--- config.mk ---
export PLATFORM = asap7
export DESIGN_NAME = vga_controller_flat
export DESIGN_NICKNAME = d
export VERILOG_FILES = /design/src/rtl/vga_pkg.sv /design/src/rtl/vga_if.sv /design/src/rtl/vga_axis_counter.sv /design/src/rtl/vga_controller.sv /design/src/flat_wrapper.sv
export SDC_FILE = /design/constraint.sdc
export NUM_CORES = 1
export LEC_CHECK = 0
export ABC_CLOCK_PERIOD_IN_PS = 650
export BUFFER_PORTS_ARGS = -buffer_cell BUFx2_ASAP7_75t_R
export CORE_MARGIN = 0.75
export CORE_UTILIZATION = 61
export CORNER = TC
export DETAILED_ROUTE_END_ITERATION = 12
export PLACE_DENSITY = 0.92
export SYNTH_ARGS = -nofsm -noshare
export SYNTH_HDL_FRONTEND = slang
export SYNTH_SLANG_ARGS = --single-unit
--- constraint.sdc ---
# times in ps, capacitances in fF
create_clock -name clk -period 650 [get_ports clk]
set_clock_uncertainty 10 [all_clocks]
set_input_delay 130 -clock clk [delete_from_list [all_inputs] [get_ports clk]]
set_output_delay 130 -clock clk [all_outputs]
set_load 5 [all_outputs]
--- src/rtl/vga_pkg.sv ---
// Shared timing defaults and types for the VGA pixel-timing path.
// Defaults describe 640x480@60 with a 25 MHz pixel rate derived from 50 MHz.
package vga_pkg;
  localparam int COORD_W = 10;

  localparam int DEF_CLK_DIV  = 2;
  localparam int DEF_H_ACTIVE = 640;
  localparam int DEF_H_FP     = 16;
  localparam int DEF_H_SYNC   = 96;
  localparam int DEF_H_BP     = 48;
  localparam int DEF_V_ACTIVE = 480;
  localparam int DEF_V_FP     = 10;
  localparam int DEF_V_SYNC   = 2;
  localparam int DEF_V_BP     = 33;

  localparam int DEF_H_TOTAL = DEF_H_ACTIVE + DEF_H_FP + DEF_H_SYNC + DEF_H_BP;
  localparam int DEF_V_TOTAL = DEF_V_ACTIVE + DEF_V_FP + DEF_V_SYNC + DEF_V_BP;

  typedef enum logic [1:0] {PH_ACT, PH_FP, PH_SYNC, PH_BP} vga_phase_t;

  function automatic int axis_total(int active, int fp, int sync, int bp);
    return active + fp + sync + bp;
  endfunction
endpackage

--- src/rtl/vga_if.sv ---
// Timing bundle from the VGA controller to the shape/enable stages and the DAC.
interface vga_if
  import vga_pkg::*;
();
  logic               pix_en;
  logic [COORD_W-1:0] Q_X;
  logic [COORD_W-1:0] Q_Y;
  logic               hsync;
  logic               vsync;
  logic               video_on;
  logic               line_start;
  logic               frame_start;
  vga_phase_t         h_phase;
  vga_phase_t         v_phase;

  modport master (
    output pix_en, Q_X, Q_Y, hsync, vsync, video_on, line_start, frame_start,
           h_phase, v_phase
  );

  modport slave (
    input  pix_en, Q_X, Q_Y, hsync, vsync, video_on, line_start, frame_start,
           h_phase, v_phase
  );
endinterface

--- src/rtl/vga_axis_counter.sv ---
// One timing axis: coordinate counter plus phase FSM with registered sync/active.
//
//   state   | meaning
//   PH_ACT  | visible region, count in [0, ACTIVE-1]
//   PH_FP   | front porch after the visible region
//   PH_SYNC | sync pulse, sync_n held low
//   PH_BP   | back porch, ends on the wrap to 0 (also the reset state)
module vga_axis_counter
  import vga_pkg::*;
#(
  parameter int ACTIVE = DEF_H_ACTIVE,
  parameter int FP     = DEF_H_FP,
  parameter int SYNC   = DEF_H_SYNC,
  parameter int BP     = DEF_H_BP
) (
  input  logic               clk,
  input  logic               rst,
  input  logic               adv,
  output logic [COORD_W-1:0] count,
  output vga_phase_t         phase,
  output logic               sync_n,
  output logic               active,
  output logic               wrap
);
  localparam int TOTAL = axis_total(ACTIVE, FP, SYNC, BP);

  localparam logic [COORD_W-1:0] LAST_ACT  = COORD_W'(ACTIVE - 1);
  localparam logic [COORD_W-1:0] LAST_FP   = COORD_W'(ACTIVE + FP - 1);
  localparam logic [COORD_W-1:0] LAST_SYNC = COORD_W'(ACTIVE + FP + SYNC - 1);
  localparam logic [COORD_W-1:0] LAST     = COORD_W'(TOTAL - 1);

  logic tc;

  assign tc   = (count == LAST);
  assign wrap = adv & tc;

  // Phase transitions look at the count being left, so sync_n/active land
  // on the same edge as the new count they describe.
  always_ff @(posedge clk or posedge rst) begin
    if (rst) begin
      count  <= LAST;
      phase  <= PH_BP;
      sync_n <= 1'b1;
      active <= 1'b0;
    end else if (adv) begin
      count <= tc ? '0 : count + 1'b1;
      case (phase)
        PH_ACT: begin
          if (count == LAST_ACT) begin
            phase  <= PH_FP;
            active <= 1'b0;
          end
        end
        PH_FP: begin
          if (count == LAST_FP) begin
            phase  <= PH_SYNC;
            sync_n <= 1'b0;
          end
        end
        PH_SYNC: begin
          if (count == LAST_SYNC) begin
            phase  <= PH_BP;
            sync_n <= 1'b1;
          end
        end
        PH_BP: begin
          if (tc) begin
            phase  <= PH_ACT;
            active <= 1'b1;
          end
        end
        default: begin
          phase  <= PH_BP;
          sync_n <= 1'b1;
          active <= 1'b0;
        end
      endcase
    end
  end
endmodule

--- src/rtl/vga_controller.sv ---
// VGA pixel-timing generator: clock divider, H/V axis counters and start pulses.
// Axis totals must stay within 1024 so coordinates fit in COORD_W bits.
module vga_controller
  import vga_pkg::*;
#(
  parameter int CLK_DIV  = DEF_CLK_DIV,
  parameter int H_ACTIVE = DEF_H_ACTIVE,
  parameter int H_FP     = DEF_H_FP,
  parameter int H_SYNC   = DEF_H_SYNC,
  parameter int H_BP     = DEF_H_BP,
  parameter int V_ACTIVE = DEF_V_ACTIVE,
  parameter int V_FP     = DEF_V_FP,
  parameter int V_SYNC   = DEF_V_SYNC,
  parameter int V_BP     = DEF_V_BP
) (
  input  logic  clk,
  input  logic  rst,
  vga_if.master vga
);
  localparam int DIV_W = (CLK_DIV > 1) ? $clog2(CLK_DIV) : 1;
  localparam logic [DIV_W-1:0] DIV_LAST = DIV_W'(CLK_DIV - 1);

  logic [DIV_W-1:0]   div_cnt;
  logic               pix_en;
  logic [COORD_W-1:0] h_count, v_count;
  vga_phase_t         h_phase, v_phase;
  logic               h_sync_n, v_sync_n;
  logic               h_active, v_active;
  logic               h_wrap, v_wrap;
  logic               line_start, frame_start;

  always_ff @(posedge clk or posedge rst) begin
    if (rst) begin
      div_cnt <= '0;
    end else begin
      div_cnt <= (div_cnt == DIV_LAST) ? '0 : div_cnt + 1'b1;
    end
  end

  // Gated by rst so the strobe drops at once on an asynchronous reset.
  assign pix_en = (div_cnt == DIV_LAST) & ~rst;

  vga_axis_counter #(
    .ACTIVE (H_ACTIVE),
    .FP     (H_FP),
    .SYNC   (H_SYNC),
    .BP     (H_BP)
  ) u_h_axis (
    .clk    (clk),
    .rst    (rst),
    .adv    (pix_en),
    .count  (h_count),
    .phase  (h_phase),
    .sync_n (h_sync_n),
    .active (h_active),
    .wrap   (h_wrap)
  );

  vga_axis_counter #(
    .ACTIVE (V_ACTIVE),
    .FP     (V_FP),
    .SYNC   (V_SYNC),
    .BP     (V_BP)
  ) u_v_axis (
    .clk    (clk),
    .rst    (rst),
    .adv    (h_wrap),
    .count  (v_count),
    .phase  (v_phase),
    .sync_n (v_sync_n),
    .active (v_active),
    .wrap   (v_wrap)
  );

  // Start pulses are clocked every clk, not per pixel, so they last one clk.
  always_ff @(posedge clk or posedge rst) begin
    if (rst) begin
      line_start  <= 1'b0;
      frame_start <= 1'b0;
    end else begin
      line_start  <= h_wrap;
      frame_start <= h_wrap & v_wrap;
    end
  end

  assign vga.pix_en      = pix_en;
  assign vga.Q_X         = h_count;
  assign vga.Q_Y         = v_count;
  assign vga.hsync       = h_sync_n;
  assign vga.vsync       = v_sync_n;
  assign vga.video_on    = h_active & v_active;
  assign vga.line_start  = line_start;
  assign vga.frame_start = frame_start;
  assign vga.h_phase     = h_phase;
  assign vga.v_phase     = v_phase;
endmodule

--- src/flat_wrapper.sv ---
// flat-port wrapper written by rule: the top's interface ports become plain ports
module vga_controller_flat import vga_pkg::*;
#(
  parameter int CLK_DIV  = DEF_CLK_DIV,
  parameter int H_ACTIVE = DEF_H_ACTIVE,
  parameter int H_FP     = DEF_H_FP,
  parameter int H_SYNC   = DEF_H_SYNC,
  parameter int H_BP     = DEF_H_BP,
  parameter int V_ACTIVE = DEF_V_ACTIVE,
  parameter int V_FP     = DEF_V_FP,
  parameter int V_SYNC   = DEF_V_SYNC,
  parameter int V_BP     = DEF_V_BP
)
  (clk, rst, vga_pix_en, vga_Q_X, vga_Q_Y, vga_hsync, vga_vsync, vga_video_on, vga_line_start, vga_frame_start, vga_h_phase, vga_v_phase);
  vga_if vga_i ();
  input  logic clk;
  input  logic rst;
  output wire logic [$bits(vga_i.pix_en)-1:0] vga_pix_en;
  output wire logic [$bits(vga_i.Q_X)-1:0] vga_Q_X;
  output wire logic [$bits(vga_i.Q_Y)-1:0] vga_Q_Y;
  output wire logic [$bits(vga_i.hsync)-1:0] vga_hsync;
  output wire logic [$bits(vga_i.vsync)-1:0] vga_vsync;
  output wire logic [$bits(vga_i.video_on)-1:0] vga_video_on;
  output wire logic [$bits(vga_i.line_start)-1:0] vga_line_start;
  output wire logic [$bits(vga_i.frame_start)-1:0] vga_frame_start;
  output wire logic [$bits(vga_i.h_phase)-1:0] vga_h_phase;
  output wire logic [$bits(vga_i.v_phase)-1:0] vga_v_phase;
  assign vga_pix_en = vga_i.pix_en;
  assign vga_Q_X = vga_i.Q_X;
  assign vga_Q_Y = vga_i.Q_Y;
  assign vga_hsync = vga_i.hsync;
  assign vga_vsync = vga_i.vsync;
  assign vga_video_on = vga_i.video_on;
  assign vga_line_start = vga_i.line_start;
  assign vga_frame_start = vga_i.frame_start;
  assign vga_h_phase = vga_i.h_phase;
  assign vga_v_phase = vga_i.v_phase;
  vga_controller #(.CLK_DIV(CLK_DIV), .H_ACTIVE(H_ACTIVE), .H_FP(H_FP), .H_SYNC(H_SYNC), .H_BP(H_BP), .V_ACTIVE(V_ACTIVE), .V_FP(V_FP), .V_SYNC(V_SYNC), .V_BP(V_BP)) u_core (.clk(clk), .rst(rst), .vga(vga_i));
endmodule
# --- After elaboration in Yosys (flattened, before gate mapping) ---
# Index checks and enable logic that the tools add are counted.
op_classes:
  addsub: 3
  n_mul: 0
  div_mod_pow: 0
  n_lt_le_gt_ge: 0
  eq_ne: 22
  shift: 0
  mux: 25
  bitwise: 6
  reduce_logical: 12
op_table:
  columns: ["op", "count"]
  rows:
  - ["$eq 10x10->1 const B", 5]
  - ["$eq 10x9->1 const B", 3]
  - ["$add 10x1->10 const B", 2]
  - ["$mux 10", 2]
  - ["$mux 2", 8]
  - ["$ne 2x2->1 const B", 8]
  - ["$pmux 2 s4", 2]
  - ["$reduce_and 4->1", 4]
  - ["$reduce_and 5->1", 2]
  - ["$mux 1", 9]
  - ["$eq 2x2->1 const B", 4]
  - ["$pmux 1 s2", 4]
  - ["$reduce_bool 2->1", 4]
  - ["$and 1x1->1", 5]
  - ["$eq 2x1->1 const B", 2]
  - ["$logic_not 2->1", 2]
  - ["$add 1x1->1 const B", 1]
  - ["$not 1->1", 1]
word_totals:
  reg_bits: 31
  latch_bits: 0
  mem_bits_rw: 0
  romBits: 0
  in_bits: 2
  output_inout_bits: 30
  wordCells: 79
  n_memories: 0

# --- Longest topological paths before layout ---
# Gate-level depths: netlist of run 1.
logic_depth:
  ltp_word: 5
  depth_mapped: 7
  depth_no_buf: 6

# --- Hierarchy ---
# Synthesis of run 1 repeated with hierarchy kept, for this count alone.
unflattened:
  hier_cells: 193
  area_unflattened_um2: 27.221
by_module_without_submodules:
  columns: ["module", "instances", "cells_each", "area_per_inst_um2", "seq_area_each_um2"]
  rows:
  - ["vga_axis_counter at u_core.u_v_axis", 1, 94, 12.772, 5.307]
  - ["vga_axis_counter at u_core.u_h_axis", 1, 89, 12.685, 5.307]
  - ["vga_controller", 1, 10, 1.764, 1.137]

# --- Worst setup path before layout of run 1 ---
# No wires, ideal clock.
synth_path:
  kind: "input -> register"
  start: "input rst"
  end: "register u_core.u_v_axis.count[4]"
  setup_time_ps: 27.7
  t_arrival_ps: 342.5
  required_ps: 612.3
  setup_slack_ps: 269.8
  stages: 6
  path_buffers: 1
  cell_sequence: "OR5x1 -> OR3x2 -> OR2x6 -> BUFx12f -> OR5x1 -> XNOR2x1"
synth_via:
  elab_chain_cells: 3
synth_lines:
  columns: ["element", "line_no", "text"]
  rows:
  - ["start, declared", "flat_wrapper.sv:17", "input logic rst;"]
  - ["$not 1->1", "vga_controller.sv:41", "assign pix_en = (div_cnt == DIV_LAST) & ~rst;"]
  - ["$and 1x1->1", "vga_controller.sv:41", null]
  - ["$and 1x1->1", "vga_axis_counter.sv:35", "assign wrap = adv & tc;"]
  - ["end signal, assigned", "vga_axis_counter.sv:46", "count <= tc ? '0 : count + 1'b1;"]
  - ["end, declared", "vga_axis_counter.sv:19", "output logic [COORD_W-1:0] count,"]
# Every way passes these cells.
# A chain may end at the register's enable or synchronous reset.

# --- Worst setup path after layout of run 1 ---
layout_path:
  start: "input rst"
  end: "register u_core.u_v_axis.phase[1]"
layout_via:
  elab_chain_cells: 4
layout_lines:
  columns: ["element", "line_no", "text"]
  rows:
  - ["$not 1->1", "vga_controller.sv:41", null]
  - ["$and 1x1->1", "vga_controller.sv:41", null]
  - ["$and 1x1->1", "vga_axis_counter.sv:35", null]
  - ["named net u_core.h_wrap", "vga_controller.sv:29", "logic h_wrap, v_wrap;"]
  - ["$reduce_and 5->1 (no source line)", null, null]
  - ["end signal, assigned", "vga_axis_counter.sv:42", "phase <= PH_BP;"]
  - ["end signal, assigned", "vga_axis_counter.sv:50", "phase <= PH_FP;"]
  - ["end signal, assigned", "vga_axis_counter.sv:56", "phase <= PH_SYNC;"]
  - ["end, declared", "vga_axis_counter.sv:20", "output vga_phase_t phase,"]
# The timed path passes the listed nets, and every way through them passes these cells.

==> results of run 1 <==
==> cells in the mapped netlist <==
cell type	count
OR3x2	1
AND2x2	7
OR2x2	2
AOI21x1	2
AO21x1	5
AOI22x1	1
OA21x2	3
XOR2x2	1
NAND2x1	1
OR4x1	7
INVx2	2
OR5x1	13
OR2x6	1
AO22x1	3
OR3x1	10
BUFx3	3
XNOR2x2	15
BUFx12f	1
AND3x1	7
BUFx2	5
DFFASRHQNx1	31
XNOR2x1	1
AO32x1	1
AND5x1	1
OAI22x1	1
AND4x1	1
OAI21x1	7
NOR2x1	11
INVx1	31
NOR3x1	1
OA211x2	4
TIEHIx1	1
==> worst max path at each step <==
| stage | depth (start not counted) | endpoint | start | slack [ps] |
|---|---|---|---|---|
| after detailed placement | 7 | u_core.u_v_axis.phase[1] | rst | 230 |
| final | 7 | u_core.u_v_axis.phase[1] | rst | 279 |
| after global placement | 7 | u_core.u_v_axis.phase[1] | rst | 233 |
| after global routing | 7 | u_core.u_v_axis.phase[1] | rst | 274 |
| after CTS | 7 | u_core.u_v_axis.phase[1] | rst | 282 |
| after floorplan | 6 | u_core.u_v_axis.count[4] | rst | 270 |
==> logic make-up after synthesis <==
kind of cell	count (synthesis)	synth area share, %
compound gates	27	11.7
xor+xnor	17	10.5
buf+inv	42	9.03
flops	31	44.9
other cells	1	0.167
simple gates	63	23.7
==> worst register-to-register path, delay by kind of cell (launching register included) <==
kind            cells  stage delay [ps]
compound gates      1               24
simple gates        4              199
flops               1               79
buf+inv             1               22
==> sequential cells by signal, summed over array words and instances, names as in the netlist, 2 cells and up <==
name                   flops
u_core.u_h_axis.phase      2
u_core.u_v_axis.phase      2
u_core.u_h_axis.count     10
u_core.u_v_axis.count     10
==> final cells by class <==
type / count / area [um^2]
Clock buffer: 8 / 0.787
Timing Repair Buffer: 32 / 2.35
Multi-Input combinational cell: 107 / 12.0
Tap cell: 48 / 1.40
Inverter: 33 / 1.47
Tie cell: 31 / 1.36
Fill cell: 200 / 11.2
Sequential cell: 31 / 11.8
==> per-stage QoR <==
stage | cells | area (um^2) | worst slack [ps] | hold WS [ps]
finish | 290 | 31.1 | 279 | 47.0
floorplan | 211 | 27.5 | 270 | 42.8
detailed placement | 282 | 30.3 | 230 | 45.6
CTS | 290 | 31.1 | 282 | 47.1
global route | 290 | 31.1 | 274 | 50.0
global placement | 282 | 30.3 | 233 | 46.1
==> power by group through the flow <==
stage / combinational, W / clock (W) / sequential, W
3_5_place_dp: 0.0000732 / 0 / 0.0000783
6_report: 0.0000729 / 0.0000386 / 0.0000771
2_1_floorplan: 0.0000706 / 0 / 0.0000687
5_1_grt: 0.0000756 / 0.0000400 / 0.0000781
4_1_cts: 0.0000732 / 0.0000382 / 0.0000769
3_3_place_gp: 0.0000722 / 0 / 0.0000782
==> layer usage <==
layer	vias to the layer above	wire [um]	track usage, %
M1	701	-	-
M2	1054	163	19.9
M3	138	251	19.9
M4	26	44	2.39
M5	0	17	3.79
M6	0	0	0
M7	-	0	0
==> key figures, run 1 <==
Route
  – Detailed-router iteration count before antenna repair: 3
  – WL/cell: 1.64 um
  – Antenna violation net count after detailed routing: 0
  – Final Routed Wirelength: 476 um
  – Vias per std cell: 6.62
  – Vias: 1919
  – Initial DRC Count: 43
  – Residual DRC: 0

Worst setup path
  – Critical Path, Cell by Cell: BUFx2, OR5x1, OR3x2, OR2x6, INVx2, AND3x1, OA21x2
  – Reg2Reg Depth: 6
  – Crit end category: flip-flop
  – Startpoint types: input port
  – Arr. time, crit path: 394 ps
  – Kind of critical path: input port to flip-flop
  – Top delay family on crit path: simple AND/OR/NAND/NOR gates
  – CP bufs+invs: 2
  – Max incr delay on CP: 60 ps
  – R2r setup slk: 300 ps
  – Worst EP required: 673 ps
  – RR Startpoint: u_core.u_h_axis.count[0]
  – Slowest cell on crit path: OR5x1
  – CP Max Fanout: 14
  – FF-to-FF End: u_core.u_v_axis.phase[1]

Hold path
  – Hold Path End: u_core.div_cnt
  – Hold Crit Depth: 0
  – Hold Startpoint: u_core.div_cnt
  – Hold/Removal Path Class: flip-flop to flip-flop

Cells and area
  – Synthesis-to-finish area growth: 18.9%
  – Most frequent cells in the layout: BUFx2, INVx1, DFFASRHQNx1, TIEHIx1, XNOR2x2
  – Final core utilization: 73.5%
  – Fin nets: 243
  – Layout cell share with drive strength beyond 1: 31.4%
  – Most common cell after layout, fill and taps aside: BUFx2
  – ANT cells: 0

STA
  – Final hold viol count: 0
  – RSZ-0062 raised after global routing: no
  – Tightest Pin Transition: 179 ps
  – Rel. slew slack: 44.1%
  – Final worst-path cycle share: 57.1%
  – Setup violations, final: 0
  – Slew Viols, Final: 0
  – Final min period: 371 ps
  – Max Clk Rate: 2.69 GHz
  – TNS Setup: 0 ps

Pwr
  – Net Sw Frac: 40.6%
  – Pleak: 21.0 nW
  – Clock network power share: 20.5%
  – Pint: 0.000112 W
  – Pwr Density: 6060 nW/um^2
  – Gate power share: 38.7%
  – Total power: 0.000189 W
  – Peak supply drop: 0.00152 V
  – Psw: 0.0000765 W
  – Seq pwr share: 40.9%

CTS
  – CTS sink cnt: 31
  – CTS tree: done
  – Hold_buf cts: 0
  – CTS Buf Count: 5
  – Clk root buf: BUFx2
  – Clock transition at the registers of the reported paths: 30 ps
  – Setup bufs post-CTS: 0
  – H-tree lvl count: 2
  – Clock buffer depth: 2
  – Insertion delay to the later sink of the worst-skew pair: 51 ps
  – Post-cts repair resize count: 0

Yosys
  – Largest cells by area after synthesis: DFFASRHQNx1, XNOR2x2, OR5x1
  – Syn avg cell area: 0.145 um^2
  – Warnings from Yosys: 1
  – Syn Inst Count: 181
  – Mapped Area: 26.2 um^2
  – Yosys cell types: 32
  – Flops & latches, synth: 31
  – Post-synth top area cell: DFFASRHQNx1
  – Synth top area share: 44.9%
  – Register area share after synthesis: 44.9%

Floorplanning
  – Core box area: 42.3 um^2
  – Die ar.: 64.8 um^2
  – Initial core utilization: 61.8%
  – I/O pins: 32
  – Row count: 24
  – Die W: 8.05 um
  – Die Y: 8.05 um

Placed design
  – # port buffers: 31
  – Gpl congestion: 0.493
  – Post-DP HPWL: 362 um

Global routing
  – Largest net degree at the start of global routing: 19
  – Global route overflow: 0
  – First-pass GRT wire length: 788 um
  – Vias in the first global route: 1761
  – Total track usage: 9.45%

Run
  – Max-cap check violation count: 0

Run status
  – Outcome: finished, final reports clean
No activity file was read; power rests on OpenSTA's default activity.
==> run 2, diff against run 1 <==
--- a/config.mk
+++ b/config.mk
@@ -5,13 +5,13 @@
 export SDC_FILE = /design/constraint.sdc
 export NUM_CORES = 1
 export LEC_CHECK = 0
-export ABC_CLOCK_PERIOD_IN_PS = 650
+export ABC_CLOCK_PERIOD_IN_PS = 370
 export BUFFER_PORTS_ARGS = -buffer_cell BUFx2_ASAP7_75t_R
 export CORE_MARGIN = 0.75
-export CORE_UTILIZATION = 61
+export CORE_UTILIZATION = 57
 export CORNER = TC
 export DETAILED_ROUTE_END_ITERATION = 12
-export PLACE_DENSITY = 0.92
+export PLACE_DENSITY = 0.87
 export SYNTH_ARGS = -nofsm -noshare
 export SYNTH_HDL_FRONTEND = slang
 export SYNTH_SLANG_ARGS = --single-unit
==> constraint.sdc (replaced) <==
# times in ps, capacitances in fF
create_clock -name clk -period 370 [get_ports clk]
set_clock_uncertainty 10 [all_clocks]
set_input_delay 74 -clock clk [delete_from_list [all_inputs] [get_ports clk]]
set_output_delay 74 -clock clk [all_outputs]
set_load 5 [all_outputs]
==> run 2 against run 1 <==
Die area is 5.7% higher. Core utilization is 1.3 points lower. Worst setup slack worse by 240 ps. Clock power is 61% higher. Sequential share of layout area is 0.54 points lower. Highest routed layer unchanged. Power is 75% higher. Routed wire length is 9.0% lower. Global-route usage is 0.92 points lower. Largest power group is now combinational logic. Critical path depth is 1 lower. Count of clock-buffer cells in the layout stayed put. Combinational power is 84% higher.
==> key figures, run 2 (synthesized netlist as in run 1, its figures left out) <==
Run status
  – Outcome: finished, final reports clean (unchanged)

Route
  – WL/cell: 1.46 um (was 1.64 um)
  – DRT M2 WL: 154 um (was 163 um)
  – M3 routed WL: 209 um (was 251 um)
  – Vias: 1883 (was 1919)
  – Residual DRC: 0 (unchanged)
  – Initial DRC Count: 49 (was 43)
  – Antenna violation net count after detailed routing: 0 (unchanged)
  – Detailed-router iteration count before antenna repair: 4 (was 3)
  – Final Routed Wirelength: 433 um (was 476 um)
  – M4 wire length: 54 um (was 44 um)
  – Vias per std cell: 6.36 (was 6.62)

Pwr
  – Psw: 0.000133 W (was 0.0000765 W)
  – Peak supply drop: 0.00220 V (was 0.00152 V)
  – Pint: 0.000196 W (was 0.000112 W)
  – Net Sw Frac: 40.4% (was 40.6%)
  – Clock network power share: 18.9% (was 20.5%)
  – Pwr Density: 10400 nW/um^2 (was 6060 nW/um^2)
  – Pleak: 21.9 nW (was 21.0 nW)
  – Gate power share: 40.6% (was 38.7%)
  – Seq pwr share: 40.5% (was 40.9%)

Placed design
  – Post-DP HPWL: 340 um (was 362 um)
  – # port buffers: 31 (unchanged)
  – Gpl congestion: 0.524 (was 0.493)
  – Placed instance area: 30.9 um^2 (was 30.3 um^2)
  – Dpl cells: 288 (was 282)

CTS
  – Clock buffer depth: 2 (unchanged)
  – Setup bufs post-CTS: 0 (unchanged)
  – Clock transition at the registers of the reported paths: 31 ps (was 30 ps)
  – Post-cts repair resize count: 0 (unchanged)
  – CTS tree: done (unchanged)
  – H-tree lvl count: 2 (unchanged)
  – Insertion delay to the later sink of the worst-skew pair: 51 ps (about the same)
  – CTS Buf Count: 5 (unchanged)
  – CTS sink cnt: 31 (unchanged)
  – Hold_buf cts: 0 (unchanged)
  – Clk root buf: BUFx2 (unchanged)

Global routing
  – Global route overflow: 0 (unchanged)
  – First-pass GRT wire length: 733 um (was 788 um)
  – Total track usage: 8.53% (was 9.45%)
  – Largest net degree at the start of global routing: 20 (was 19)
  – Vias in the first global route: 1733 (was 1761)

Cells and area
  – Synthesis-to-finish area growth: 20.7% (was 18.9%)
  – Most common cell after layout, fill and taps aside: BUFx2 (unchanged)
  – Most frequent cells in the layout: BUFx2, INVx1, DFFASRHQNx1, TIEHIx1, XNOR2x2 (unchanged)
  – Regs by FF count: u_core.u_h_axis.count (10), u_core.u_v_axis.count (10) (unchanged)
  – Fin nets: 249 (was 243)
  – Layout cell share with drive strength beyond 1: 33.1% (was 31.4%)
  – Fin cells: 296 (was 290)
  – ANT cells: 0 (unchanged)
  – Final Cell Area: 31.6 um^2 (was 31.1 um^2)

Run
  – Max-cap check violation count: 0 (unchanged)

Floorplanning
  – Row count: 24 (unchanged)
  – Core box area: 43.7 um^2 (was 42.3 um^2)
  – Die W: 8.28 um (was 8.05 um)
  – I/O pins: 32 (unchanged)
  – Die Y: 8.28 um (was 8.05 um)
  – Initial core utilization: 59.8% (was 61.8%)
  – Die ar.: 68.5 um^2 (was 64.8 um^2)

STA
  – Slew Viols, Final: 0 (unchanged)
  – Final min period: 327 ps
  – Final hold viol count: 0 (unchanged)
  – Tightest Pin Transition: 73.2 ps (was 179 ps)
  – Max Clk Rate: 3.06 GHz
  – RSZ-0062 raised after global routing: no (unchanged)
  – Final worst-path cycle share: 88.3%
  – Setup violations, final: 0 (unchanged)
  – TNS Setup: 0 ps (unchanged)
  – Rel. slew slack: 77.1% (was 44.1%)
  – Hold WS: 39.6 ps (was 47.0 ps)

Worst setup path
  – FF-to-FF End: u_core.u_v_axis.phase[1] (unchanged)
  – Max incr delay on CP: 77 ps (was 60 ps)
  – Start point of the critical path: u_core.u_h_axis.count[2] (was rst)
  – CP Max Fanout: 11 (was 14)
  – Top delay family on crit path: simple AND/OR/NAND/NOR gates (unchanged)
  – Slowest cell on crit path: DFFASRHQNx1 (was OR5x1)
  – Arr. time, crit path: 353 ps (was 394 ps)
  – CP bufs+invs: 1 (was 2)
  – Critical Path, Cell by Cell: OR5x1, OR3x2, OR2x6, INVx2, AND3x1, OA21x2 (was BUFx2, OR5x1, OR3x2, OR2x6, INVx2, AND3x1, OA21x2)
  – Startpoint types: flip-flop (was input port)
  – Reg2Reg Depth: 6 (unchanged)
  – Worst EP required: 396 ps (was 673 ps)
  – Crit end category: flip-flop (unchanged)
  – Kind of critical path: flip-flop to flip-flop (was input port to flip-flop)
  – RR Startpoint: u_core.u_h_axis.count[2] (was u_core.u_h_axis.count[0])
  – R2r setup slk: 43 ps (was 300 ps)
  – Levels on crit path: 6 (was 7)

Hold path
  – Hold/Removal Path Class: input port to async pin (was flip-flop to flip-flop)
-- run 2: cell types whose count changed in the layout (fill, tap and decap cells not counted) --
cell,change
BUFx10,+1
BUFx2,+1
BUFx8,-2
BUFx3,+6
-- run 2: power by group through the flow --
stage | logic [W] | registers (W) | clock network, W
after global placement | 0.000132 | 0.000136 | 0
after floorplan | 0.000124 | 0.000121 | 0
after detailed placement | 0.000134 | 0.000136 | 0
after global routing | 0.000139 | 0.000135 | 0.0000660
after CTS | 0.000134 | 0.000133 | 0.0000626
final | 0.000134 | 0.000133 | 0.0000623
-- run 2: worst max-delay path by stage --
stage	end	slack, ps
after floorplan	u_core.u_v_axis.count[4]	46
after global placement	u_core.u_v_axis.count[2]	24
after detailed placement	u_core.u_v_axis.count[2]	21
after CTS	u_core.u_v_axis.phase[1]	42
after global routing	u_core.u_v_axis.phase[1]	34
final	u_core.u_v_axis.phase[1]	43
-- run 2: metal layers --
layer  global-route usage [%]  up-vias  share of wire [%]
M7                          0        -                  0
M6                          0        0                  0
M5                       3.95        0                3.5
M4                       3.08       23                 12
M3                       16.0      151                 48
M2                       18.8      996                 36
M1                          -      713                  -
-- run 2: layout make-up --
class                           instances  area (um^2)
Fill cell                             234         12.2
Clock buffer                            8        0.714
Tie cell                               31         1.36
Sequential cell                        31         11.8
Multi-Input combinational cell        107         12.0
Tap cell                               48         1.40
Timing Repair Buffer                   38         2.87
Inverter                               33         1.47
-- run 2: per-stage QoR --
step	power, W	setup WS (ps)	util [%]
finish	0.000329	43.2	72.2
global route	0.000341	34.4	72.2
CTS	0.000330	42.3	72.2
detailed placement	0.000270	20.9	70.6
global placement	0.000268	24.1	70.6
floorplan	0.000245	45.8	-
-- run 2: tightest hold or removal path, stage by stage --
cell   delay, ps
BUFx2         19
INVx1         11
BUFx3         30
==> run 3, diff against run 2 <==
--- a/config.mk
+++ b/config.mk
@@ -5,13 +5,14 @@
 export SDC_FILE = /design/constraint.sdc
 export NUM_CORES = 1
 export LEC_CHECK = 0
+export ABC_AREA = 1
 export ABC_CLOCK_PERIOD_IN_PS = 370
 export BUFFER_PORTS_ARGS = -buffer_cell BUFx2_ASAP7_75t_R
 export CORE_MARGIN = 0.75
-export CORE_UTILIZATION = 57
+export CORE_UTILIZATION = 58
 export CORNER = TC
 export DETAILED_ROUTE_END_ITERATION = 12
-export PLACE_DENSITY = 0.87
+export PLACE_DENSITY = 0.88
 export SYNTH_ARGS = -nofsm -noshare
 export SYNTH_HDL_FRONTEND = slang
 export SYNTH_SLANG_ARGS = --single-unit
==> run 3 against run 2 <==
Hold slack improved by 4.4 ps. Combinational power decreased by 10%. Final area increased by 14%. Sequential power decreased by 11%. Global-route usage increased by 0.28 points. Fmax increased by 13%. Largest power group unchanged.
==> key figures, run 3 <==
Run status
  – Outcome: finished, final reports clean (unchanged)

CTS
  – CTS tree: done (unchanged)
  – Clock buffer depth: 2 (unchanged)
  – CTS sink cnt: 31 (unchanged)
  – Setup bufs post-CTS: 0 (unchanged)
  – H-tree lvl count: 2 (unchanged)
  – Clock transition at the registers of the reported paths: 28 ps (was 31 ps)
  – Clk root buf: BUFx2 (unchanged)
  – Insertion delay to the later sink of the worst-skew pair: 51 ps (about the same)
  – Hold_buf cts: 0 (unchanged)
  – Post-cts repair resize count: 0 (unchanged)
  – CTS Buf Count: 5 (unchanged)

Cells and area
  – Fin nets: 290 (was 249)
  – Fin cells: 340 (was 296)
  – Layout cell share with drive strength beyond 1: 31.9% (was 33.1%)
  – Number of fill cells in the layout: 285 (was 234)
  – Most common cell after layout, fill and taps aside: BUFx2 (unchanged)
  – Final Cell Area: 36.0 um^2 (was 31.6 um^2)
  – Synthesis-to-finish area growth: 17.2% (was 20.7%)
  – FF+latch area: 11.8 um^2 (unchanged)
  – ANT cells: 0 (unchanged)
  – Regs by FF count: u_core.u_h_axis.count (10), u_core.u_v_axis.count (10) (unchanged)
  – Multi-input gate area: 16.0 um^2 (was 12.0 um^2)
  – Most frequent cells in the layout: BUFx2, DFFASRHQNx1, TIEHIx1 (was BUFx2, INVx1, DFFASRHQNx1, TIEHIx1, XNOR2x2)

Hold path
  – Hold/Removal Path Class: flip-flop to flip-flop (was input port to async pin)
  – Hold Crit Depth: 0
  – Hold Startpoint: u_core.div_cnt

Placed design
  – Dpl cells: 333 (was 288)
  – Post-place setup slack: 88.3 ps (was 20.9 ps)
  – Post-DP HPWL: 401 um (was 340 um)
  – # port buffers: 31 (unchanged)
  – Placed instance area: 35.3 um^2 (was 30.9 um^2)
  – Gpl congestion: 0.569 (was 0.524)

Route
  – Vias per std cell: 5.91 (was 6.36)
  – Detailed-router iteration count before antenna repair: 2 (was 4)
  – Antenna violation net count after detailed routing: 0 (unchanged)
  – Vias: 2008 (was 1883)
  – WL/cell: 1.46 um (about the same)
  – Final Routed Wirelength: 495 um (was 433 um)
  – Initial DRC Count: 38 (was 49)
  – Residual DRC: 0 (unchanged)

STA
  – Final worst-path cycle share: 78.5% (was 88.3%)
  – Rel. slew slack: 65.2% (was 77.1%)
  – Final hold viol count: 0 (unchanged)
  – Max Clk Rate: 3.44 GHz (was 3.06 GHz)
  – Final WS setup: 79.6 ps (was 43.2 ps)
  – RSZ-0062 raised after global routing: no (unchanged)
  – Slew Viols, Final: 0 (unchanged)
  – TNS Setup: 0 ps (unchanged)
  – Tightest Pin Transition: 111 ps (was 73.2 ps)
  – Final min period: 290 ps (was 327 ps)
  – Setup violations, final: 0 (unchanged)
  – Hold WS: 44.0 ps (was 39.6 ps)

Worst setup path
  – Slowest cell on crit path: DFFASRHQNx1 (unchanged)
  – Max incr delay on CP: 92 ps (was 77 ps)
  – Arr. time, crit path: 206 ps (was 353 ps)
  – Worst EP required: 286 ps (was 396 ps)
  – Kind of critical path: flip-flop to output pin (was flip-flop to flip-flop)
  – Startpoint types: flip-flop (unchanged)
  – Crit end category: output pin (was flip-flop)
  – Reg2Reg Depth: 6 (unchanged)
  – CP Max Fanout: 7 (was 11)
  – Critical Path, Cell by Cell: INVx1, BUFx2 (was OR5x1, OR3x2, OR2x6, INVx2, AND3x1, OA21x2)
  – R2r setup slk: 88 ps (was 43 ps)
  – Start point of the critical path: u_core.u_h_axis.count[6] (was u_core.u_h_axis.count[2])
  – RR Startpoint: u_core.u_h_axis.count[6] (was u_core.u_h_axis.count[2])

Floorplanning
  – Row count: 26 (was 24)
  – I/O pins: 32 (unchanged)
  – Core box area: 50.8 um^2 (was 43.7 um^2)
  – Die Y: 8.78 um (was 8.28 um)
  – Die ar.: 77.1 um^2 (was 68.5 um^2)
  – Die W: 8.78 um (was 8.28 um)
  – Initial core utilization: 60.5% (was 59.8%)

Run
  – Max-cap check violation count: 0 (unchanged)

Yosys
  – Synth top area share: 38.2% (was 44.9%)
  – Warnings from Yosys: 1 (unchanged)
  – Syn Inst Count: 223 (was 181)
  – Post-synth top area cell: DFFASRHQNx1 (unchanged)
  – Flops & latches, synth: 31 (unchanged)
  – FFs w/ async S/R, synth: 100% (unchanged)
  – Mapped Area: 30.7 um^2 (was 26.2 um^2)
  – Post-synth top cells: DFFASRHQNx1, NAND2x1, INVx1, NOR2x1, OAI21x1 (was DFFASRHQNx1, INVx1, XNOR2x2, OR5x1, NOR2x1)
  – Register area share after synthesis: 38.2% (was 44.9%)
  – Largest cells by area after synthesis: DFFASRHQNx1, NAND2x1, NOR2x1 (was DFFASRHQNx1, XNOR2x2, OR5x1)
  – Yosys cell types: 30 (was 32)
  – Top FF cell, synth: DFFASRHQNx1 (unchanged)
  – Syn avg cell area: 0.138 um^2 (was 0.145 um^2)
  – Top-count cell post-synth: DFFASRHQNx1

Global routing
  – Vias in the first global route: 1946 (was 1733)
  – Global route overflow: 0 (unchanged)
  – First-pass GRT wire length: 861 um (was 733 um)
  – Largest net degree at the start of global routing: 32 (was 20)
  – Total track usage: 8.81% (was 8.53%)

Pwr
  – Pwr Density: 8450 nW/um^2 (was 10400 nW/um^2)
  – Peak supply drop: 0.00209 V (was 0.00220 V)
  – Pleak: 28.6 nW (was 21.9 nW)
-- run 3: cell count changes in the layout (fill, tap and decap cells not counted), sizes merged, moves of 5 or more --
cell	change
BUF	-7
OAI21	+10
OR4	-6
OR5	-13
XNOR2	-15
NOR2	+18
NOR3	+5
NAND2	+29
NAND3	+7
INV	+12
AOI21	+7
OR3	-8
XOR2	+9
-- run 3: final timing paths --
kind	endpoint
worst max-delay path	vga_Q_X[6]
worst min-delay path	u_core.div_cnt
worst max register to register	u_core.u_v_axis.phase[0]
worst min register to register	u_core.div_cnt
max in group asynchronous	u_core.u_h_axis.count[3]
min in group asynchronous	u_core.vga.frame_start
-- run 3: cell families after synthesis --
kind of cell / synth area share (%)
and+or+nand+nor: 33.6
buffers and inverters: 9.72
AOI/OAI and AO/OA: 12.6
DFF: 38.2
xor gates and xnor gates: 5.74
other: 0.142
-- run 3: final cells by class --
class / count / share of cell area (%)
clock buffer: 7 / 2.06
inverter: 45 / 6.56
multi-input combinational: 142 / 44.3
sequential: 31 / 32.6
tap: 52 / 4.21
tie: 31 / 3.76
timing repair buffer: 32 / 6.52
-- run 3: per-layer routing --
layer / vias to the layer above / wire length (um) / global-route usage (%)
M5: 0 / 17 / 2.87
M3: 107 / 253 / 18.5
M4: 24 / 45 / 2.90
M2: 1098 / 178 / 18.5
M1: 779 / - / -
M7: - / 0 / 0
M6: 0 / 0 / 0
-- run 3: critical path: cells and delay by family, from the launching register on --
kind	cells	cell delay, ps
buffers and inverters	2	64
flip-flops	1	92
-- run 3: power by group --
group          switching, W   total, W  leakage [nW]  internal, W
Combinational     0.0000750   0.000120          22.4    0.0000450
Clock             0.0000326  0.0000666         0.887    0.0000340
Sequential        0.0000233   0.000118          5.25    0.0000943
Total              0.000131   0.000304          28.6     0.000173
-- run 3: metrics by stage --
| step | total power (W) | util [%] |
|---|---|---|
| after floorplan | 0.000221 | - |
| after global placement | 0.000239 | 69.5 |
| after detailed placement | 0.000240 | 69.5 |
| after CTS | 0.000306 | 70.9 |
| after global routing | 0.000315 | 70.9 |
| final | 0.000304 | 70.9 |
